This run uses the ASAP7 PDK with modified .lib files. The gates' delay, capacitance and power values were changed, so the results differ from those of the original ASAP7. The other PDK files (.lef, .gds, wire RC) are unchanged.

--- config.mk ---
export PLATFORM = asap7
export DESIGN_NAME = arb_merge_rr_n
export DESIGN_NICKNAME = d
export VERILOG_FILES = /design/src/rtl/arb_merge_rr_n.sv
export SDC_FILE = /design/constraint.sdc
export NUM_CORES = 1
export LEC_CHECK = 0
export ABC_AREA = 1
export ABC_CLOCK_PERIOD_IN_PS = 550
export BC_NLDM_LIB_FILES = /design/modified/asap7sc7p5t_AO_RVT_FF_nldm_211120.lib /design/modified/asap7sc7p5t_INVBUF_RVT_FF_nldm_220122.lib /design/modified/asap7sc7p5t_OA_RVT_FF_nldm_211120.lib /design/modified/asap7sc7p5t_SIMPLE_RVT_FF_nldm_211120.lib /design/modified/asap7sc7p5t_SEQ_RVT_FF_nldm_220123.lib
export BUFFER_PORTS_ARGS = -buffer_cell BUFx2_ASAP7_75t_R
export CAP_MARGIN = 40
export CORE_MARGIN = 1.2
export CORE_UTILIZATION = 36
export CORNER = BC
export CTS_BUF_LIST = BUFx2_ASAP7_75t_R
export CTS_CLUSTER_DIAMETER = 8
export DETAILED_ROUTE_END_ITERATION = 7
export SLEW_MARGIN = 20
export SYNTH_ARGS = -nofsm -noshare
export SYNTH_HDL_FRONTEND = slang
export SYNTH_SLANG_ARGS = --single-unit
--- constraint.sdc ---
# times in ps, capacitances in fF
create_clock -name clk -period 550 [get_ports clk]
set_clock_uncertainty 15 [all_clocks]
set_input_delay 0 -clock clk [delete_from_list [all_inputs] [get_ports clk]]
set_output_delay 0 -clock clk [all_outputs]
set_load 0.5 [all_outputs]
--- src/rtl/arb_merge_rr_n.sv ---
// arb_merge_rr_n_fifo: one channel's input queue.
//   Holds DEPTH entries. A write to a full queue is dropped and sets a sticky
//   overflow flag. Fullness is judged on the occupancy at the start of the
//   cycle, so a pop at the same edge does not make room for the write.
//   Ports: clk/rstn, push + din (write), pop (read), nempty, head (oldest
//   entry), ovf (sticky overflow flag).
module arb_merge_rr_n_fifo #(
  parameter int W     = 8,
  parameter int DEPTH = 2
) (
  input  logic         clk,
  input  logic         rstn,
  input  logic         push,
  input  logic [W-1:0] din,
  input  logic         pop,
  output logic         nempty,
  output logic [W-1:0] head,
  output logic         ovf
);
  localparam int PW = (DEPTH > 1) ? $clog2(DEPTH) : 1;
  localparam int CW = $clog2(DEPTH + 1);

  logic [DEPTH-1:0][W-1:0] mem;
  logic [PW-1:0]           rd_ptr, wr_ptr;
  logic [CW-1:0]           cnt;
  logic                    full, do_push, do_pop;

  assign full    = (cnt == CW'(DEPTH));
  assign nempty  = (cnt != '0);
  assign do_push = push && !full;
  assign do_pop  = pop && nempty;
  assign head    = mem[rd_ptr];

  always_ff @(posedge clk or negedge rstn) begin
    if (!rstn) begin
      rd_ptr <= '0;
      wr_ptr <= '0;
      cnt    <= '0;
      ovf    <= 1'b0;
    end else begin
      if (do_push) wr_ptr <= (wr_ptr == PW'(DEPTH - 1)) ? '0 : wr_ptr + 1'b1;
      if (do_pop)  rd_ptr <= (rd_ptr == PW'(DEPTH - 1)) ? '0 : rd_ptr + 1'b1;
      cnt <= cnt + CW'(do_push) - CW'(do_pop);
      if (push && full) ovf <= 1'b1;
    end
  end

  // Storage needs no reset: nothing reads an entry before it is written.
  always_ff @(posedge clk) begin
    if (do_push) mem[wr_ptr] <= din;
  end
endmodule

// arb_merge_rr_n: N-channel arbiter-merge onto a single drive/free handshake.
//   Each channel owns a DEPTH-entry queue. In IDLE, a non-empty queue is
//   granted (round-robin or fixed priority), its head is registered onto
//   o_data/o_chan, and o_driveNext plus o_free[g] pulse the next cycle. The
//   block then sits in WAIT until downstream returns i_freeNext.
//   Ports:
//     clk, rstn        clock, async active-low reset
//     i_drive, i_data  per-channel write pulses and flattened payloads
//     o_free           per-channel credit-return pulse
//     o_driveNext      output-valid pulse; o_data/o_chan held until next transfer
//     i_freeNext       downstream consumed the current output
//     o_overflow       sticky per-channel overflow flags
module arb_merge_rr_n #(
  parameter int NUM_CH     = 8,
  parameter int DATA_WIDTH = 8,
  parameter int DEPTH      = 2,
  parameter int ARB_MODE   = 1,
  parameter int CH_W       = $clog2(NUM_CH)
) (
  input  logic                         clk,
  input  logic                         rstn,
  input  logic [NUM_CH-1:0]            i_drive,
  input  logic [NUM_CH*DATA_WIDTH-1:0] i_data,
  output logic [NUM_CH-1:0]            o_free,
  output logic                         o_driveNext,
  output logic [DATA_WIDTH-1:0]        o_data,
  output logic [CH_W-1:0]              o_chan,
  input  logic                         i_freeNext,
  output logic [NUM_CH-1:0]            o_overflow
);
  typedef enum logic {IDLE, WAIT} st_t;

  st_t                          state;
  logic [CH_W-1:0]              rr_ptr;
  logic [NUM_CH-1:0]            nempty, pop_vec, gnt_oh;
  logic [NUM_CH*DATA_WIDTH-1:0] head_flat;
  logic                         gnt_vld;
  logic [CH_W-1:0]              gnt;
  int                           sel;

  arb_merge_rr_n_fifo #(.W(DATA_WIDTH), .DEPTH(DEPTH)) u_fifo [NUM_CH-1:0] (
    .clk    (clk),
    .rstn   (rstn),
    .push   (i_drive),
    .din    (i_data),
    .pop    (pop_vec),
    .nempty (nempty),
    .head   (head_flat),
    .ovf    (o_overflow)
  );

  // Search starts at rr_ptr in round-robin mode, at channel 0 otherwise;
  // the first non-empty channel found wins.
  always_comb begin
    gnt_vld = 1'b0;
    gnt     = '0;
    sel     = 0;
    for (int i = 0; i < NUM_CH; i++) begin
      sel = (ARB_MODE != 0) ? (int'(rr_ptr) + i) % NUM_CH : i;
      if (!gnt_vld && nempty[CH_W'(sel)]) begin
        gnt_vld = 1'b1;
        gnt     = CH_W'(sel);
      end
    end
  end

  assign gnt_oh  = NUM_CH'(1) << gnt;
  assign pop_vec = (state == IDLE && gnt_vld) ? gnt_oh : '0;

  always_ff @(posedge clk or negedge rstn) begin
    if (!rstn) begin
      state       <= IDLE;
      rr_ptr      <= '0;
      o_data      <= '0;
      o_chan      <= '0;
      o_driveNext <= 1'b0;
      o_free      <= '0;
    end else begin
      o_driveNext <= 1'b0;
      o_free      <= '0;
      case (state)
        IDLE: begin
          if (gnt_vld) begin
            o_data      <= head_flat[gnt*DATA_WIDTH +: DATA_WIDTH];
            o_chan      <= gnt;
            o_driveNext <= 1'b1;
            o_free      <= gnt_oh;
            state       <= WAIT;
            if (ARB_MODE != 0)
              rr_ptr <= (gnt == CH_W'(NUM_CH - 1)) ? '0 : gnt + 1'b1;
          end
        end
        WAIT: if (i_freeNext) state <= IDLE;
        default: state <= IDLE;
      endcase
    end
  end
endmodule

--- asap7_excerpts/config.mk ---
# Some lines of asap7/config.mk
# A value set with ?= is a default, which the design's own settings replace.
export DONT_USE_CELLS          = *x1p*_ASAP7* *xp*_ASAP7*
export DONT_USE_CELLS          += SDF* ICG*
export PLACE_DENSITY ?= 0.60
export MIN_ROUTING_LAYER       ?= M2
export MIN_CLK_ROUTING_LAYER   ?= M4
export MAX_ROUTING_LAYER       ?= M7
--- asap7_excerpts/tech.lef ---
# Some lines of asap7/lef/asap7_tech_1x_201209.lef
LAYER M2
  TYPE ROUTING ;
  DIRECTION HORIZONTAL ;
  WIDTH 0.018 ;
  PITCH 0.045 0.036 ;
END M2
LAYER M3
  TYPE ROUTING ;
  DIRECTION VERTICAL ;
  PITCH 0.036 ;
  WIDTH 0.018 ;
END M3
LAYER M4
  TYPE ROUTING ;
  DIRECTION HORIZONTAL ;
  PITCH 0.048 ;
  WIDTH 0.024 ;
END M4
LAYER M5
  TYPE ROUTING ;
  DIRECTION VERTICAL ;
  PITCH 0.048 ;
  WIDTH 0.024 ;
END M5
LAYER M6
  TYPE ROUTING ;
  DIRECTION HORIZONTAL ;
  PITCH 0.064 ;
  WIDTH 0.032 ;
END M6
LAYER M7
  TYPE ROUTING ;
  DIRECTION VERTICAL ;
  PITCH 0.064 ;
  WIDTH 0.032 ;
  TYPE ROUTING ;
  DIRECTION VERTICAL ;
END M7
# Some lines of asap7/lef/asap7sc7p5t_28_R_1x_220121a.lef
SITE asap7sc7p5t
  CLASS CORE ;
  SIZE 0.054 BY 0.270 ;
END asap7sc7p5t
--- asap7_excerpts/setRC.tcl ---
# Some lines of asap7/setRC.tcl
# Resistance in kohm and capacitance in fF, per um of wire. Final timing uses extracted values instead.
set_layer_rc -layer M2 -resistance 4.62311E-02 -capacitance 1.84542E-01
set_layer_rc -layer M3 -resistance 3.63251E-02 -capacitance 1.53955E-01
set_layer_rc -layer M4 -resistance 2.03083E-02 -capacitance 1.89434E-01
set_layer_rc -layer M5 -resistance 1.93005E-02 -capacitance 1.71593E-01
set_layer_rc -layer M6 -resistance 1.18619E-02 -capacitance 1.76146E-01
set_layer_rc -layer M7 -resistance 1.25311E-02 -capacitance 1.47030E-01
set_wire_rc -signal -resistance 3.23151E-02 -capacitance 1.73323E-01
set_wire_rc -clock -resistance 5.13971E-02 -capacitance 1.44549E-01
--- asap7_excerpts/modified/cells.lib ---
/* modified .lib: these are not the original PDK's values */
/* Excerpt of the modified library that the flow read. It holds, for a selection of cell families,
   the type with the most instances after synthesis of run 1. Some cells of the worst setup path
   after synthesis of run 1 are included. Delay tables are given for some arcs of that path, cut to
   the rows and columns near its slews and loads. Where several tables fit an arc's edges, the
   slowest sets its delay; tables that set no delay on this path are left out. The other tables are
   samples, cut to their first index points. All files have the units and conditions of the first.
   Other cells, attributes and tables are omitted. */
/* /design/modified/asap7sc7p5t_AO_RVT_FF_nldm_211120.lib (modified) */
library (asap7sc7p5t_AO_RVT_FF_nldm_211120) {
  delay_model : table_lookup;
  capacitive_load_unit (1,ff);
  leakage_power_unit : "1pW";
  time_unit : "1ps";
  voltage_unit : "1V";
  nom_voltage : 0.77;
  lu_table_template (delay_template_7x7_x1) {
    variable_1 : input_net_transition;
    variable_2 : total_output_net_capacitance;
  }
  power_lut_template (power_template_7x7_x1) {
    variable_1 : input_transition_time;
    variable_2 : total_output_net_capacitance;
  }
  cell (AO21x1_ASAP7_75t_R) {
    area : 0.08748;
    leakage_power () {
      value : 86.936;
    }
    pin (Y) {
      direction : output;
      function : "(A1 * A2) + (B)";
      internal_power () {
        related_pin : "B";
        when : "(!A1 * !A2)";
        rise_power (power_template_7x7_x1) {
          index_1 ("5, 10");
          index_2 ("0.72, 1.44");
          values ( \
            "0.156949, 0.164333", \
            "0.149413, 0.155489" \
          );
        }
      }
    }
    pin (A1) {
      direction : input;
      capacitance : 0.669609;
      rise_capacitance : 0.669609;
      fall_capacitance : 0.660525;
    }
    pin (A2) {
      direction : input;
      capacitance : 0.684907;
      rise_capacitance : 0.684907;
      fall_capacitance : 0.684721;
    }
    pin (B) {
      direction : input;
      capacitance : 0.68522;
      rise_capacitance : 0.676963;
      fall_capacitance : 0.68522;
    }
  }
  cell (AOI21x1_ASAP7_75t_R) {
    area : 0.11664;
    pin (Y) {
      direction : output;
      function : "(!A1 * !B) + (!A2 * !B)";
      timing () {
        related_pin : "B";
        timing_sense : negative_unate;
        timing_type : combinational;
        when : "(A1 * !A2)";
        cell_fall (delay_template_7x7_x1) {
          index_1 ("5, 10, 20, 40");
          index_2 ("1.44, 2.88");
          values ( \
            "3.67055, 5.1788", \
            "4.54835, 6.04257", \
            "5.76436, 7.65302", \
            "7.3682, 9.89542" \
          );
        }
      }
    }
    pin (A1) {
      direction : input;
      capacitance : 1.33897;
      rise_capacitance : 1.32114;
      fall_capacitance : 1.33897;
    }
    pin (A2) {
      direction : input;
      capacitance : 1.17695;
      rise_capacitance : 1.17595;
      fall_capacitance : 1.17695;
    }
    pin (B) {
      direction : input;
      capacitance : 1.34095;
      rise_capacitance : 1.34095;
      fall_capacitance : 1.33826;
    }
  }
}
/* /design/modified/asap7sc7p5t_INVBUF_RVT_FF_nldm_220122.lib (modified) */
library (asap7sc7p5t_INVBUF_RVT_FF_nldm_211120) {
  lu_table_template (delay_template_7x7_x1) {
    variable_1 : input_net_transition;
    variable_2 : total_output_net_capacitance;
  }
  cell (BUFx2_ASAP7_75t_R) {
    area : 0.0729;
    leakage_power () {
      value : 56.5361;
    }
    pin (Y) {
      direction : output;
      function : "A";
    }
    pin (A) {
      direction : input;
      capacitance : 0.525108;
      rise_capacitance : 0.525108;
      fall_capacitance : 0.524802;
    }
  }
  cell (BUFx6f_ASAP7_75t_R) {
    area : 0.1458;
    pin (Y) {
      direction : output;
      function : "A";
      timing () {
        related_pin : "A";
        timing_sense : positive_unate;
        timing_type : combinational;
        cell_fall (delay_template_7x7_x1) {
          index_1 ("5, 10, 20, 40");
          index_2 ("2.88, 5.76, 11.52, 23.04, 46.08");
          values ( \
            "11.079, 12.6283, 15.232, 19.8508, 28.6335", \
            "12.6968, 14.2349, 16.8577, 21.4672, 30.249", \
            "15.6186, 17.1805, 19.7553, 24.3622, 33.1672", \
            "19.812, 21.4605, 24.1547, 28.861, 37.6968" \
          );
        }
      }
    }
    pin (A) {
      direction : input;
      capacitance : 1.21318;
      rise_capacitance : 1.21318;
      fall_capacitance : 1.20995;
    }
  }
  cell (INVx1_ASAP7_75t_R) {
    area : 0.04374;
    leakage_power () {
      value : 30.3331;
    }
    pin (Y) {
      direction : output;
      function : "!A";
      timing () {
        related_pin : "A";
        timing_sense : negative_unate;
        timing_type : combinational;
        cell_fall (delay_template_7x7_x1) {
          index_1 ("5, 10, 20");
          index_2 ("0.72, 1.44, 2.88");
          values ( \
            "3.84872, 5.23061, 7.97807", \
            "4.84655, 6.5081, 9.32315", \
            "6.10195, 8.33136, 11.7743" \
          );
        }
      }
    }
    pin (A) {
      direction : input;
      capacitance : 0.717902;
      rise_capacitance : 0.717862;
      fall_capacitance : 0.717902;
    }
  }
}
/* /design/modified/asap7sc7p5t_OA_RVT_FF_nldm_211120.lib (modified) */
library (asap7sc7p5t_OA_RVT_FF_nldm_211120) {
  lu_table_template (delay_template_7x7_x1) {
    variable_1 : input_net_transition;
    variable_2 : total_output_net_capacitance;
  }
  cell (OA21x2_ASAP7_75t_R) {
    area : 0.10206;
    leakage_power () {
      value : 76.9554;
    }
    pin (Y) {
      direction : output;
      function : "(A1 * B) + (A2 * B)";
    }
    pin (A1) {
      direction : input;
      capacitance : 0.581256;
      rise_capacitance : 0.573513;
      fall_capacitance : 0.581256;
    }
    pin (A2) {
      direction : input;
      capacitance : 0.609581;
      rise_capacitance : 0.609581;
      fall_capacitance : 0.609516;
    }
    pin (B) {
      direction : input;
      capacitance : 0.598142;
      rise_capacitance : 0.598142;
      fall_capacitance : 0.591497;
    }
  }
  cell (OAI21x1_ASAP7_75t_R) {
    area : 0.11664;
    pin (Y) {
      direction : output;
      function : "(!A1 * !A2) + (!B)";
      timing () {
        related_pin : "A2";
        timing_sense : negative_unate;
        timing_type : combinational;
        cell_rise (delay_template_7x7_x1) {
          index_1 ("5, 10, 20");
          index_2 ("5.76, 11.52, 23.04");
          values ( \
            "12.7261, 21.779, 39.8713", \
            "13.4875, 22.5536, 40.6551", \
            "14.9961, 24.0624, 42.1801" \
          );
        }
      }
    }
    pin (A1) {
      direction : input;
      capacitance : 1.16486;
      rise_capacitance : 1.16486;
      fall_capacitance : 1.15142;
    }
    pin (A2) {
      direction : input;
      capacitance : 1.01418;
      rise_capacitance : 1.01295;
      fall_capacitance : 1.01418;
    }
    pin (B) {
      direction : input;
      capacitance : 1.29616;
      rise_capacitance : 1.29557;
      fall_capacitance : 1.29616;
    }
  }
}
/* /design/modified/asap7sc7p5t_SIMPLE_RVT_FF_nldm_211120.lib (modified) */
library (asap7sc7p5t_SIMPLE_RVT_FF_nldm_250407) {
  lu_table_template (delay_template_7x7) {
    variable_1 : input_net_transition;
    variable_2 : total_output_net_capacitance;
  }
  power_lut_template (power_template_7x7) {
    variable_1 : input_transition_time;
    variable_2 : total_output_net_capacitance;
  }
  cell (AND3x1_ASAP7_75t_R) {
    area : 0.08748;
    cell_leakage_power : 72.2202;
    leakage_power () {
      value : 72.2202;
    }
    pin (Y) {
      direction : output;
      function : "(A * B * C)";
      timing () {
        related_pin : "A";
        timing_sense : positive_unate;
        timing_type : combinational;
        cell_rise (delay_template_7x7) {
          index_1 ("5, 10");
          index_2 ("0.72, 1.44, 2.88");
          values ( \
            "11.8655, 13.7939, 17.0868", \
            "12.8114, 14.7291, 18.0169" \
          );
        }
      }
    }
    pin (A) {
      direction : input;
      capacitance : 0.516124;
      rise_capacitance : 0.515413;
      fall_capacitance : 0.516124;
    }
    pin (B) {
      direction : input;
      capacitance : 0.483833;
      rise_capacitance : 0.483833;
      fall_capacitance : 0.475008;
    }
    pin (C) {
      direction : input;
      capacitance : 0.509879;
      rise_capacitance : 0.509879;
      fall_capacitance : 0.500448;
    }
  }
  cell (NAND2x1_ASAP7_75t_R) {
    area : 0.08748;
    cell_leakage_power : 49.6555;
    leakage_power () {
      value : 49.6555;
    }
    pin (Y) {
      direction : output;
      function : "(!A) + (!B)";
      internal_power () {
        related_pin : "B";
        rise_power (power_template_7x7) {
          index_1 ("5, 10");
          index_2 ("0.72, 1.44, 2.88");
          values ( \
            "0.401438, 0.438901, 0.473179", \
            "0.366135, 0.398638, 0.436444" \
          );
        }
      }
    }
    pin (A) {
      direction : input;
      capacitance : 0.981872;
      rise_capacitance : 0.981872;
      fall_capacitance : 0.951232;
    }
    pin (B) {
      direction : input;
      capacitance : 0.9833;
      rise_capacitance : 0.981835;
      fall_capacitance : 0.9833;
    }
  }
  cell (NAND3x2_ASAP7_75t_R) {
    area : 0.2916;
    pin (Y) {
      direction : output;
      function : "(!A) + (!B) + (!C)";
      timing () {
        related_pin : "C";
        timing_sense : negative_unate;
        timing_type : combinational;
        cell_rise (delay_template_7x7) {
          index_1 ("10, 20");
          index_2 ("1.44, 2.88, 5.76");
          values ( \
            "7.20486, 8.41582, 10.737", \
            "9.13596, 10.3604, 12.6957" \
          );
        }
      }
    }
    pin (A) {
      direction : input;
      capacitance : 2.6309;
      rise_capacitance : 2.62167;
      fall_capacitance : 2.6309;
    }
    pin (B) {
      direction : input;
      capacitance : 2.56706;
      rise_capacitance : 2.56706;
      fall_capacitance : 2.48536;
    }
    pin (C) {
      direction : input;
      capacitance : 2.38174;
      rise_capacitance : 2.38174;
      fall_capacitance : 2.29323;
    }
  }
  cell (NOR2x1_ASAP7_75t_R) {
    area : 0.08748;
    cell_leakage_power : 48.6253;
    leakage_power () {
      value : 48.6253;
    }
    pin (Y) {
      direction : output;
      function : "(!A * !B)";
    }
    pin (A) {
      direction : input;
      capacitance : 0.806186;
      rise_capacitance : 0.779035;
      fall_capacitance : 0.806186;
    }
    pin (B) {
      direction : input;
      capacitance : 0.817101;
      rise_capacitance : 0.817101;
      fall_capacitance : 0.81565;
    }
  }
  cell (NOR3x2_ASAP7_75t_R) {
    area : 0.2916;
    pin (Y) {
      direction : output;
      function : "(!A * !B * !C)";
      timing () {
        related_pin : "C";
        timing_sense : negative_unate;
        timing_type : combinational;
        cell_rise (delay_template_7x7) {
          index_1 ("10, 20");
          index_2 ("2.88, 5.76");
          values ( \
            "9.73701, 12.8564", \
            "11.1158, 14.4031" \
          );
        }
      }
    }
    pin (A) {
      direction : input;
      capacitance : 2.14635;
      rise_capacitance : 2.14635;
      fall_capacitance : 2.13856;
    }
    pin (B) {
      direction : input;
      capacitance : 2.09823;
      rise_capacitance : 2.02485;
      fall_capacitance : 2.09823;
    }
    pin (C) {
      direction : input;
      capacitance : 1.94759;
      rise_capacitance : 1.86844;
      fall_capacitance : 1.94759;
    }
  }
  cell (OR2x2_ASAP7_75t_R) {
    area : 0.08748;
    cell_leakage_power : 102.527;
    leakage_power () {
      value : 102.527;
    }
    pin (Y) {
      direction : output;
      function : "(A) + (B)";
      timing () {
        related_pin : "A";
        timing_sense : positive_unate;
        timing_type : combinational;
        cell_rise (delay_template_7x7) {
          index_1 ("5, 10, 20");
          index_2 ("1.44, 2.88, 5.76");
          values ( \
            "8.42738, 9.81701, 12.2667", \
            "9.3482, 10.7342, 13.1885", \
            "11.0837, 12.4696, 14.9174" \
          );
        }
      }
    }
    pin (A) {
      direction : input;
      capacitance : 0.510966;
      rise_capacitance : 0.499745;
      fall_capacitance : 0.510966;
    }
    pin (B) {
      direction : input;
      capacitance : 0.509117;
      rise_capacitance : 0.509117;
      fall_capacitance : 0.508609;
    }
  }
  cell (TIEHIx1_ASAP7_75t_R) {
    area : 0.04374;
    cell_leakage_power : 0.536205;
    leakage_power () {
      value : 0.536205;
    }
    pin (H) {
      direction : output;
      function : "1";
    }
  }
  cell (XOR2x2_ASAP7_75t_R) {
    area : 0.16038;
    cell_leakage_power : 110.404;
    leakage_power () {
      value : 110.404;
    }
    pin (Y) {
      direction : output;
      function : "(A * !B) + (!A * B)";
      timing () {
        related_pin : "A";
        timing_sense : non_unate;
        timing_type : combinational;
        cell_rise (delay_template_7x7) {
          index_1 ("5, 10");
          index_2 ("1.44, 2.88, 5.76, 11.52");
          values ( \
            "12.4396, 13.8318, 16.2017, 20.4679", \
            "13.2298, 14.6242, 16.9937, 21.2601" \
          );
        }
      }
    }
    pin (A) {
      direction : input;
      capacitance : 0.836494;
      rise_capacitance : 0.771724;
      fall_capacitance : 0.836494;
    }
    pin (B) {
      direction : input;
      capacitance : 0.908662;
      rise_capacitance : 0.908662;
      fall_capacitance : 0.903168;
    }
  }
}
/* /design/modified/asap7sc7p5t_SEQ_RVT_FF_nldm_220123.lib (modified) */
library (asap7sc7p5t_SEQ_RVT_FF_nldm_220123) {
  lu_table_template (delay_template_7x7) {
    variable_1 : input_net_transition;
    variable_2 : total_output_net_capacitance;
  }
  power_lut_template (passive_power_template_7x1) {
    variable_1 : input_transition_time;
  }
  cell (DFFASRHQNx1_ASAP7_75t_R) {
    area : 0.37908;
    pin (QN) {
      direction : output;
      function : "IQN";
      timing () {
        related_pin : "CLK";
        timing_sense : non_unate;
        timing_type : rising_edge;
        cell_fall (delay_template_7x7) {
          index_1 ("5, 10, 20");
          index_2 ("0.72, 1.44, 2.88");
          values ( \
            "27.3918, 30.3305, 35.0675", \
            "28.541, 31.4834, 36.2209", \
            "30.6426, 33.5804, 38.3243" \
          );
        }
      }
    }
    pin (CLK) {
      direction : input;
      capacitance : 0.503152;
      rise_capacitance : 0.503152;
      fall_capacitance : 0.502958;
    }
    pin (D) {
      direction : input;
      capacitance : 0.623429;
      rise_capacitance : 0.623429;
      fall_capacitance : 0.620511;
    }
    pin (RESETN) {
      direction : input;
      capacitance : 0.802909;
      rise_capacitance : 0.802909;
      fall_capacitance : 0.800303;
    }
    pin (SETN) {
      direction : input;
      capacitance : 1.16446;
      rise_capacitance : 1.16211;
      fall_capacitance : 1.16446;
    }
    ff (IQN,IQNN) {
      clear : "!SETN";
      clocked_on : "CLK";
      next_state : "!D";
      preset : "!RESETN";
    }
  }
  cell (DFFHQNx1_ASAP7_75t_R) {
    area : 0.2916;
    leakage_power () {
      value : 108.503;
    }
    pin (QN) {
      direction : output;
      function : "IQN";
    }
    pin (CLK) {
      direction : input;
      capacitance : 0.52201;
      rise_capacitance : 0.517449;
      fall_capacitance : 0.52201;
      internal_power () {
        when : "(!D * !QN)";
        fall_power (passive_power_template_7x1) {
          index_1 ("5, 10, 20");
          values ( \
            "1.36498, 1.35397, 1.34416" \
          );
        }
      }
    }
    pin (D) {
      direction : input;
      capacitance : 0.62135;
      rise_capacitance : 0.62135;
      fall_capacitance : 0.619256;
    }
    ff (IQN,IQNN) {
      clocked_on : "CLK";
      next_state : "!D";
    }
  }
}
Results with the modified .lib:
# ---- The excerpt's cells in the synthesized netlist of run 1
# cell_type n area_um2
set synth_cell_usage {}
lappend synth_cell_usage {NAND2x1 209 18.283}
lappend synth_cell_usage {INVx1 138 6.036}
lappend synth_cell_usage {AO21x1 136 11.897}
lappend synth_cell_usage {DFFHQNx1 128 37.325}
lappend synth_cell_usage {NOR2x1 82 7.173}
lappend synth_cell_usage {OA21x2 81 8.267}
lappend synth_cell_usage {AOI21x1 72 8.398}
lappend synth_cell_usage {DFFASRHQNx1 64 24.261}
lappend synth_cell_usage {BUFx2 59 4.301}
lappend synth_cell_usage {AND3x1 54 4.724}
lappend synth_cell_usage {OAI21x1 37 4.316}
lappend synth_cell_usage {XOR2x2 36 5.774}
lappend synth_cell_usage {BUFx6f 15 2.187}
lappend synth_cell_usage {OR2x2 9 0.787}
lappend synth_cell_usage {NAND3x2 3 0.875}
lappend synth_cell_usage {NOR3x2 2 0.583}
lappend synth_cell_usage {TIEHIx1 1 0.044}
lappend synth_cell_usage {{other types (15)} 84 11.606}
lappend synth_cell_usage {{all cells} 1210 156.837}

# ---- Slew, load and delay along the worst setup path after synthesis of run 1
# OpenSTA, ideal clock, no wires.
dict set report synth_launch {
  path_kind {flip-flop to flip-flop}
  launch_clock_arrival_ps 0.0
}
# cell_type arc edge_in_out in_slew_ps output_load_fF cell_delay_ps
set synth_arcs {}
lappend synth_arcs {DFFASRHQNx1 {CLK -> QN} {rise -> fall} 0.0 1.21 28.2}
lappend synth_arcs {BUFx6f {A -> Y} {fall -> fall} 13.2 6.92 15.7}
lappend synth_arcs {BUFx12f {A -> Y} {fall -> fall} 8.9 9.66 14.0}
lappend synth_arcs {XOR2x2 {A -> Y} {fall -> rise} 8.0 8.74 18.9}
lappend synth_arcs {AOI21x1 {B -> Y} {rise -> fall} 15.9 1.96 5.9}
lappend synth_arcs {NOR2x1 {A -> Y} {fall -> rise} 8.1 1.70 8.3}
lappend synth_arcs {INVx1 {A -> Y} {rise -> fall} 11.1 2.16 8.2}
lappend synth_arcs {NAND2x1 {B -> Y} {fall -> rise} 10.7 1.30 5.5}
lappend synth_arcs {OAI21x1 {B -> Y} {rise -> fall} 8.1 4.76 9.7}
lappend synth_arcs {NOR3x2 {C -> Y} {fall -> rise} 15.9 3.56 11.3}
lappend synth_arcs {NAND2x1 {B -> Y} {rise -> fall} 14.3 1.01 4.3}
lappend synth_arcs {OAI21x1 {A2 -> Y} {fall -> rise} 5.5 9.10 18.0}
lappend synth_arcs {NOR2x2 {A -> Y} {rise -> fall} 35.8 4.93 15.7}
lappend synth_arcs {BUFx6f {A -> Y} {fall -> fall} 18.3 13.83 20.2}
lappend synth_arcs {NAND3x2 {C -> Y} {fall -> rise} 14.6 2.20 8.7}
lappend synth_arcs {XOR2x1 {A -> Y} {rise -> rise} 10.3 1.75 9.2}
lappend synth_arcs {NAND2x1 {B -> Y} {rise -> fall} 9.4 0.84 3.6}
lappend synth_arcs {XOR2x2 {A -> Y} {fall -> rise} 4.8 0.62 11.6}
dict set report synth_capture {
  arrival_ps 217.1
  required_time_ps 524.2
  setup_slack_ps 307.1
}

Results with the modified .lib:
==> results of run 1 <==
==> cells in the mapped netlist <==
cell type    instances  area [um^2]
NAND2x1            209         18.3
INVx1              138         6.04
AO21x1             136         11.9
DFFHQNx1           128         37.3
NOR2x1              82         7.17
OA21x2              81         8.27
AOI21x1             72         8.40
DFFASRHQNx1         64         24.3
BUFx2               59         4.30
AND3x1              54         4.72
OAI21x1             37         4.32
XOR2x2              36         5.77
NAND3x1             34         5.45
BUFx6f              15         2.19
AND2x2              12         1.05
OR2x2                9        0.787
NOR2x2               8         1.17
INVx2                6        0.350
NOR3x1               4        0.642
XNOR2x2              4        0.642
BUFx3                3        0.262
NAND2x2              3        0.437
NAND3x2              3        0.875
AOI211x1             2        0.350
NOR3x2               2        0.583
OR4x1                2        0.204
XNOR2x1              2        0.350
AO221x1              1        0.146
BUFx12f              1        0.262
BUFx4f               1        0.117
TIEHIx1              1       0.0437
XOR2x1               1        0.175
==> worst max-delay path: stages (launching register included) <==
cell and delay (ps):
DFFASRHQNx1 73, INVx2 35, AOI21x1 9, INVx1 9
AO21x1 9, INVx1 6, NOR2x2 11, INVx2 11
NOR3x2 11, NAND2x1 5, OAI21x1 34, NOR2x2 40
NAND3x1 21, XOR2x2 16, NAND2x1 3, XOR2x2 12
==> kinds of logic after synthesis <==
kind of cell,count (synthesis)
other,1
DFF,192
and+or+nand+nor,422
AOI/OAI and AO/OA,329
xor gates and xnor gates,43
buffers and inverters,223
==> registers in the layout, indices dropped and copies added, names as in the netlist <==
signal	count
u_fifo.cnt	16
u_fifo.ovf	8
u_fifo.rd_ptr	8
o_driveNext	1
rr_ptr	3
o_data	8
u_fifo.mem	128
u_fifo.wr_ptr	8
o_chan	3
state	1
o_free	8
==> through the flow <==
step | util (%) | std cells | hold WS, ps
global route | 50.4 | 2118 | 0.820
CTS | 44.6 | 1782 | -46.0
finish | 50.4 | 2118 | 5.71
floorplan | - | 1273 | -27.7
detailed placement | 38.7 | 1452 | -5.05
global placement | 38.6 | 1450 | -5.23
==> final cells by class <==
class	instances	share of cell area, %
clock buffer	18	0.610
clock inverter	13	0.970
tie	64	1.30
multi-input combinational	794	38.0
sequential	192	28.6
tap	152	2.06
timing repair buffer	741	25.5
inverter	144	2.97
==> placed cells by master, fill, tap and decap left out, types with 12 or more instances in the layout <==
cell type and count:
AOI21x1 72, TIEHIx1 64, OA21x2 81, AND2x2 12, DFFHQNx1 128, INVx1 138, BUFx2 754, OAI21x1 37
NAND2x1 209, NOR2x1 82, XOR2x2 36, AO21x1 136, AND3x1 54, DFFASRHQNx1 64, NAND3x1 34
==> layer usage <==
layer | GRT usage, % | up-vias
M4 | 1.96 | 78
M6 | 0 | 0
M2 | 17.7 | 6931
M7 | 0 | -
M1 | - | 5266
M3 | 15.9 | 554
M5 | 1.43 | 0
==> worst max path at each step <==
| stage | startpoint | to | slack (ps) | cells past startpoint |
|---|---|---|---|---|
| detailed placement | rr_ptr[0] | u_fifo[5].cnt[1] | 170 | 16 |
| floorplan | rr_ptr[0] | u_fifo[3].cnt[1] | 307 | 17 |
| global route | rr_ptr[1] | u_fifo[1].cnt[1] | 195 | 15 |
| CTS | rr_ptr[0] | u_fifo[1].cnt[1] | 166 | 16 |
| finish | rr_ptr[1] | u_fifo[1].cnt[1] | 207 | 15 |
| global placement | rr_ptr[0] | u_fifo[5].cnt[1] | 175 | 17 |
==> summary.txt, run 1 <==
status -> complete, no violations
vias per cell -> 6.06
uppermost layer routed -> M5
actual slew at the worst max-slew pin -> 130 ps
number of global-route vias before repair -> 10.5k
Rows -> 76
via count -> 12.8k
Req. time, crit path -> 588 ps
Port Buf Inserts -> 102
Clock Pin Slew Worst Setup and Hold Paths -> 36 ps
compound-cell area share of the yosys netlist -> 21.3%
reg2reg end -> u_fifo[1].cnt[1]
CORE AREA -> 427 um^2
CTS Sinks -> 192
worst setup margin -> 207 ps
crit start category -> flop
CP Class -> flop to flop
Cell Area, Synth -> 157 um^2
DR pass1 iterations -> 4
Ports -> 103
Seq cells post-synth -> 192
largest family of logic cells by synthesized area -> simple AND/OR/NAND/NOR gates
Post-CTS Hold Fix Bufs -> 299
RD Place Congestion -> 0.551
Crit. End Element -> flop
Post-Syn Instances -> 1210
Mean Syn Cell Area -> 0.130 um^2
final non-filler cell area -> 215 um^2
wl on M2 -> 1430 um
FF/Latch Area -> 61.6 um^2
maxcap violations -> 0
Root Buffer -> BUFx2
gr ovfl total -> 0
final-layout fill cell count -> 2152
Max Slew Vio Count -> 0
CTS H-Tree Depth -> 4
final worst-path cycle share -> 62.3%
simple-gate share of the synthesized area -> 26.4%
Syn-to-layout area delta -> 37.1%
footprint of the multi-input gates -> 81.7 um^2
CTS tree -> done
final WL -> 3670 um
M4 routed WL -> 256 um
sequential element share of the synthesized area -> 39.3%
wire per inst -> 1.73 um
Final ANT Viol Nets -> 0
clk buf depth -> 2
Synth cell types -> 32
Final min period -> 343 ps
Hold Vio Cnt, Final -> 0
Post-CTS Setup Bufs -> 0
synth warn -> 1
Setup-failing EPs final -> 0
crit path max fanout -> 19
Adder-Cell Fraction of Synth Area -> 0%
cts repair resizes -> 0
total track usage -> 7.63%
XOR/XNOR Fraction of Synth Area -> 4.43%
unrepaired setup endpoints after global routing -> false
Setup TNS -> 0 ps
total CTS buffers -> 17
Setup WS pre-CTS -> 170 ps
WL M3 -> 1900 um
share of layout cells above drive strength 1 -> 47.6%
Post-DP HPWL -> 2460 um
first-pass GRT wire length -> 5290 um
Placed Area -> 165 um^2
initial drt markers -> 182
clock latency on the worst-skew pair -> 64 ps
Layout Nets -> 2029
DRC Markers -> 0
Initial Util -> 36.8%
diodes inserted -> 0
pin count of the biggest net entering global routing -> 51
Die Area -> 542 um^2
reg-to-reg slack, setup -> 207 ps
fmax -> 2.92 GHz
Min-Delay Path Class -> primary input to async pin
CP Data Arrival Time -> 381 ps
origin of the critical flop-to-flop path -> rr_ptr[1]
Slew headroom -> 59.4%
Die Height -> 23.3 um
Reg2Reg Depth -> 15
width of the die -> 23.3 um
Power of run 1 is not shown: default switching activity piles up to over one toggle a cycle in this logic, so the estimate is an artifact.
==> run 2, diff against run 1 <==
Settings changed: ABC_CLOCK_PERIOD_IN_PS 550 to 310.
Clock period 550 ps to 310 ps, I/O delays scaled along.
Results with the modified .lib:
==> run 2 against run 1 <==
Compared with the run above:
- hold slack lost 2.1 ps
- via count up 0.23%
- register-to-register slack got worse by 190 ps
- non-clock buffer count is 24 higher
==> summary.txt, run 2 (synthesis gave the netlist of run 1 again) <==
DR pass1 iterations -> 3 (was 4)
Max Slew Vio Count -> 0 (unchanged)
Top delay family on crit path -> simple AND/OR/NAND/NOR gates (unchanged)
cell repeated most along the worst path -> NAND2x1
reg2reg end -> o_data[6] (was u_fifo[1].cnt[1])
first-pass GRT wire length -> 5350 um (was 5290 um)
wire per inst -> 1.72 um (was 1.73 um)
Initial Util -> 36.8% (unchanged)
Reg2Reg Depth -> 16 (was 15)
diodes inserted -> 0 (unchanged)
RD Place Congestion -> 0.568 (was 0.551)
status -> complete, no violations (unchanged)
Die Area -> 542 um^2 (unchanged)
number of global-route vias before repair -> 10.8k (was 10.5k)
Min-Delay Path Class -> primary input to flop (was primary input to async pin)
CTS tree -> done (unchanged)
reg-to-reg slack, setup -> 19 ps (was 207 ps)
top flop regs -> u_fifo.mem (128), u_fifo.cnt (16) (unchanged)
CP max stage delay -> 49 ps (was 73 ps)
share of layout cells above drive strength 1 -> 48.3% (was 47.6%)
final-layout fill cell count -> 2266 (was 2152)
footprint of the multi-input gates -> 81.7 um^2 (unchanged)
commonest non-fill, non-tap cell in the layout -> BUFx2 (unchanged)
most flop-heavy register -> u_fifo.mem (unchanged)
Root Buffer -> BUFx2 (unchanged)
hold_sp -> i_drive[0]
crit start category -> flop (unchanged)
CP Data Arrival Time -> 329 ps (was 381 ps)
worst hold endpoint -> u_fifo[0].ovf
Syn-to-layout area delta -> 38.3% (was 37.1%)
clk buf depth -> 2 (unchanged)
Post-CTS Setup Bufs -> 0 (unchanged)
Ports -> 103 (unchanged)
unrepaired setup endpoints after global routing -> false (unchanged)
initial drt markers -> 165 (was 182)
Hold Path Cell Cnt -> 9
maxcap violations -> 0 (unchanged)
pin count of the biggest net entering global routing -> 37 (was 51)
M3 usage -> 15.9% (about the same)
Rows -> 76 (unchanged)
final worst-path cycle share -> 93.7% (was 62.3%)
vias per cell -> 6.00 (was 6.06)
FF/Latch Area -> 61.6 um^2 (unchanged)
GR M2 Demand/Resource -> 18.1% (was 17.7%)
CP Class -> flop to flop (unchanged)
total track usage -> 7.76% (was 7.63%)
Die Height -> 23.3 um (unchanged)
Layout Nets -> 2053 (was 2029)
Setup-failing EPs final -> 0 (unchanged)
via count -> 12.9k (was 12.8k)
Req. time, crit path -> 348 ps (was 588 ps)
max FFs per register -> 128 (unchanged)
DRC Markers -> 0 (unchanged)
GR peak layer -> M2 (unchanged)
CTS H-Tree Depth -> 4 (unchanged)
Port Buf Inserts -> 102 (unchanged)
cts repair resizes -> 0 (unchanged)
gr ovfl total -> 0 (unchanged)
commonest cells after routing, fill and taps aside -> BUFx2, NAND2x1, INVx1 (unchanged)
width of the die -> 23.3 um (unchanged)
Post-DP HPWL -> 2490 um (was 2460 um)
crit path buf inv count -> 2 (was 4)
fmax -> 3.44 GHz (was 2.92 GHz)
Final min period -> 291 ps (was 343 ps)
cells along the critical path -> INVx2 -> NAND2x1 -> AOI21x1 -> NOR2x1 -> NAND2x1 -> AOI211x1 -> NAND3x2 -> NOR3x2 -> NAND2x1 -> NOR2x1 -> NOR2x2 -> BUFx6f -> NAND2x1 -> AOI21x1 -> OAI21x1 -> NAND3x1 (was INVx2 -> AOI21x1 -> INVx1 -> AO21x1 -> INVx1 -> NOR2x2 -> INVx2 -> NOR3x2 -> NAND2x1 -> OAI21x1 -> NOR2x2 -> NAND3x1 -> XOR2x2 -> NAND2x1 -> XOR2x2)
M4 usage -> 2.04% (was 1.96%)
final WL -> 3690 um (was 3670 um)
Final ANT Viol Nets -> 0 (unchanged)
total CTS buffers -> 17 (unchanged)
Crit. End Element -> flop (unchanged)
clock latency on the worst-skew pair -> 65 ps (was 64 ps)
slowest CP cell -> DFFASRHQNx1 (unchanged)
Hold Vio Cnt, Final -> 0 (unchanged)
CORE AREA -> 427 um^2 (unchanged)
actual slew at the worst max-slew pin -> 126 ps (was 130 ps)
crit path max fanout -> 24 (was 19)
origin of the critical flop-to-flop path -> rr_ptr[0] (was rr_ptr[1])
Setup TNS -> 0 ps (unchanged)
Clock Pin Slew Worst Setup and Hold Paths -> 41 ps (was 36 ps)
Slew headroom -> 60.6% (was 59.4%)
CTS Sinks -> 192 (unchanged)
-- run 2: per-stage QoR --
| stage | std cells | instance area [um^2] | setup WS, ps | util, % | hold WS, ps |
|---|---|---|---|---|---|
| floorplan | 1273 | 160 | 67.1 | - | -27.7 |
| global placement | 1461 | 166 | 38.1 | 38.8 | -8.25 |
| detailed placement | 1461 | 166 | 35.7 | 38.8 | -7.98 |
| CTS | 1797 | 192 | 29.1 | 44.9 | -55.7 |
| global route | 2143 | 217 | 14.6 | 50.8 | -1.47 |
| finish | 2143 | 217 | 19.4 | 50.8 | 3.59 |
-- run 2: worst max path at each step --
stage	slack [ps]	cells after the start	start	endpoint
after detailed placement	36	16	rr_ptr[0]	o_data[5]
after global routing	15	16	rr_ptr[0]	o_data[4]
after floorplan	67	17	rr_ptr[0]	u_fifo[3].cnt[1]
after CTS	29	16	rr_ptr[0]	o_data[4]
final	19	16	rr_ptr[0]	o_data[6]
after global placement	38	16	rr_ptr[0]	o_data[5]
-- run 2: layout make-up --
cell class                 count  area share [%]
clock buffer                  18           0.605
clock inverter                14            1.17
inverter                     144            2.94
multi-input combinational    794            37.7
sequential                   192            28.4
tap                          152            2.04
tie                           64            1.29
timing repair buffer         765            25.9
-- run 2: repair_timing --
action                                 4_1_cts  5_1_grt
hold buffers                               304      346
setup endpoints to repair                    0        0
endpoints found under the hold margin      225      212
-- run 2: worst min-delay path, cell delays in order --
cell,delay (ps)
BUFx2,10
BUFx2,11
BUFx2,11
BUFx2,11
BUFx2,11
BUFx2,11
BUFx2,12
AO21x1,7
BUFx2,11
-- run 2: layer usage --
metal  up-vias  routed length, um
M5           0                 82
M7           -                  0
M6           0                  0
M2        6986               1470
M4          76                240
M3         482               1900
M1        5315                  -
Power of run 2 is left out for the same reason.
==> run 3, diff against run 2 <==
Settings changed: CORE_ASPECT_RATIO set to 1.2, MAX_ROUTING_LAYER set to M5.
Results with the modified .lib:
==> run 3 against run 2 <==
Compared with the run above:
- sequential share of layout area up 0.39 points
- hold slack better by 2.9 ps
- critical path depth unchanged
- core utilization down 1.2 points
- via count down 1.2%
- fmax up 4.2%
- routed wire length up 1.9%
- die area about the same
- global-route usage up 2.4 points
- sequential cell count unchanged
- first-iteration DRC count up 5.5%
==> summary.txt, run 3 (synthesis gave the netlist of run 1 again) <==
maxcap violations -> 0 (unchanged)
Placed Area -> 166 um^2 (about the same)
total track usage -> 10.2% (was 7.76%)
Slew headroom -> 48.9% (was 60.6%)
DR pass1 iterations -> 4 (was 3)
Clock Pin Slew Worst Setup and Hold Paths -> 34 ps (was 41 ps)
WL M3 -> 2060 um (was 1900 um)
number of global-route vias before repair -> 10.9k (was 10.8k)
FF/Latch Area -> 61.6 um^2 (unchanged)
pin count of the biggest net entering global routing -> 46 (was 37)
wl on M2 -> 1400 um (was 1470 um)
origin of the critical flop-to-flop path -> rr_ptr[0] (unchanged)
footprint of the multi-input gates -> 81.7 um^2 (unchanged)
status -> complete, no violations (unchanged)
actual slew at the worst max-slew pin -> 163 ps (was 126 ps)
cell repeated most along the worst path -> NAND2x1 (unchanged)
width of the die -> 21.5 um (was 23.3 um)
vias per cell -> 5.98 (was 6.00)
most flop-heavy register -> u_fifo.mem (unchanged)
Die Area -> 542 um^2 (about the same)
Port Buf Inserts -> 102 (unchanged)
final WL -> 3760 um (was 3690 um)
CTS H-Tree Depth -> 4 (unchanged)
Initial Util -> 36.4% (was 36.8%)
Hold Vio Cnt, Final -> 0 (unchanged)
max FFs per register -> 128 (unchanged)
Layout Nets -> 2019 (was 2053)
Root Buffer -> BUFx2 (unchanged)
Final ANT Viol Nets -> 0 (unchanged)
final non-filler cell area -> 214 um^2 (was 217 um^2)
Setup WS pre-CTS -> 41.4 ps (was 35.7 ps)
Post-DP HPWL -> 2560 um (was 2490 um)
final-layout fill cell count -> 2190 (was 2266)
Setup TNS -> 0 ps (unchanged)
Max Slew Vio Count -> 0 (unchanged)
DRC Markers -> 0 (unchanged)
RD Place Congestion -> 0.573 (was 0.568)
Ports -> 103 (unchanged)
Rows -> 84 (was 76)
gr ovfl total -> 0 (unchanged)
CTS tree -> done (unchanged)
commonest non-fill, non-tap cell in the layout -> BUFx2 (unchanged)
share of layout cells above drive strength 1 -> 47.3% (was 48.3%)
CP Data Arrival Time -> 313 ps (was 329 ps)
crit path max fanout -> 32 (was 24)
fmax -> 3.59 GHz (was 3.44 GHz)
Min-Delay Path Class -> primary input to flop (unchanged)
CORE AREA -> 431 um^2 (was 427 um^2)
Req. time, crit path -> 344 ps (was 348 ps)
clk buf depth -> 2 (unchanged)
cells along the critical path -> INVx2 -> NAND2x1 -> AOI21x1 -> NOR2x1 -> NAND2x1 -> AOI211x1 -> NAND3x2 -> NOR3x2 -> NAND2x1 -> NOR2x1 -> NOR2x2 -> BUFx6f -> NAND2x1 -> AOI21x1 -> OAI21x1 -> NAND3x1 (unchanged)
top flop regs -> u_fifo.mem (128), u_fifo.cnt (16) (unchanged)
worst setup margin -> 31.1 ps (was 19.4 ps)
slowest CP cell -> DFFASRHQNx1 (unchanged)
cts repair resizes -> 0 (unchanged)
CP Class -> flop to flop (unchanged)
CTS Sinks -> 192 (unchanged)
first-pass GRT wire length -> 5440 um (was 5350 um)
total CTS buffers -> 17 (unchanged)
Syn-to-layout area delta -> 36.4% (was 38.3%)
hold_sp -> i_data[31] (was i_drive[0])
unrepaired setup endpoints after global routing -> false (unchanged)
final worst-path cycle share -> 90.0% (was 93.7%)
crit start category -> flop (unchanged)
Die Height -> 25.3 um (was 23.3 um)
M4 routed WL -> 200 um (was 240 um)
crit path from -> rr_ptr[0] (unchanged)
Crit. End Element -> flop (unchanged)
clock latency on the worst-skew pair -> 63 ps (was 65 ps)
Final min period -> 279 ps (was 291 ps)
via count -> 12.7k (was 12.9k)
CP max stage delay -> 46 ps (was 49 ps)
initial drt markers -> 174 (was 165)
Setup-failing EPs final -> 0 (unchanged)
diodes inserted -> 0 (unchanged)
wire per inst -> 1.77 um (was 1.72 um)
commonest cells after routing, fill and taps aside -> BUFx2, NAND2x1, INVx1 (unchanged)
## run 3: cell types whose count changed in the layout (fill, tap and decap cells not counted), sizes merged
cell	before	now
BUF	783	750
CKINVDC	5	2
INV	153	155
## run 3: critical path: cells and delay by family (launching register included)
family                 cells  cell delay [ps]
DFF                        1               46
buffers and inverters      2               56
AOI/OAI and AO/OA          4               42
and+or+nand+nor           10               91
## run 3: what timing repair did
item,CTS,global route
endpoints found under the setup margin,0,0
hold buffers,304,312
setup buffers,0,0
endpoints found under the hold margin,225,209
## run 3: layout make-up
| class | count | share of cell area (%) |
|---|---|---|
| Clock buffer | 19 | 0.648 |
| Clock inverter | 13 | 0.702 |
| Inverter | 144 | 2.99 |
| Multi-Input combinational cell | 794 | 38.2 |
| Sequential cell | 192 | 28.8 |
| Tap cell | 168 | 2.29 |
| Tie cell | 64 | 1.31 |
| Timing Repair Buffer | 731 | 25.1 |
## run 3: worst paths after layout
| kind | end | slack (ps) | cells past startpoint |
|---|---|---|---|
| max | o_data[7] | 31 | 16 |
| min | u_fifo[3].mem[7] | 7 | 9 |
| max reg2reg | o_data[7] | 31 | 16 |
| min reg2reg | o_chan[0] | 14 | 1 |
| max in group asynchronous | u_fifo[0].ovf | 187 | 10 |
| min in group asynchronous | u_fifo[4].cnt[1] | 9 | 9 |
## run 3: through the flow
step	hold slack, ps	cells	utilization (%)
final	6.54	2125	49.6
after global routing	1.50	2125	49.6
after CTS	-48.7	1813	44.3
after detailed placement	-7.54	1477	38.5
after global placement	-7.62	1477	38.5
after floorplan	-27.7	1273	-
## run 3: layer usage
metal	track usage, %	up-vias	share of wire [%]
M1	-	5248	-
M7	-	-	0
M6	-	0	0
M2	17.3	6936	37
M3	17.1	432	55
M4	1.40	85	5.3
M5	1.90	0	2.5
Power of run 3 is left out for the same reason.
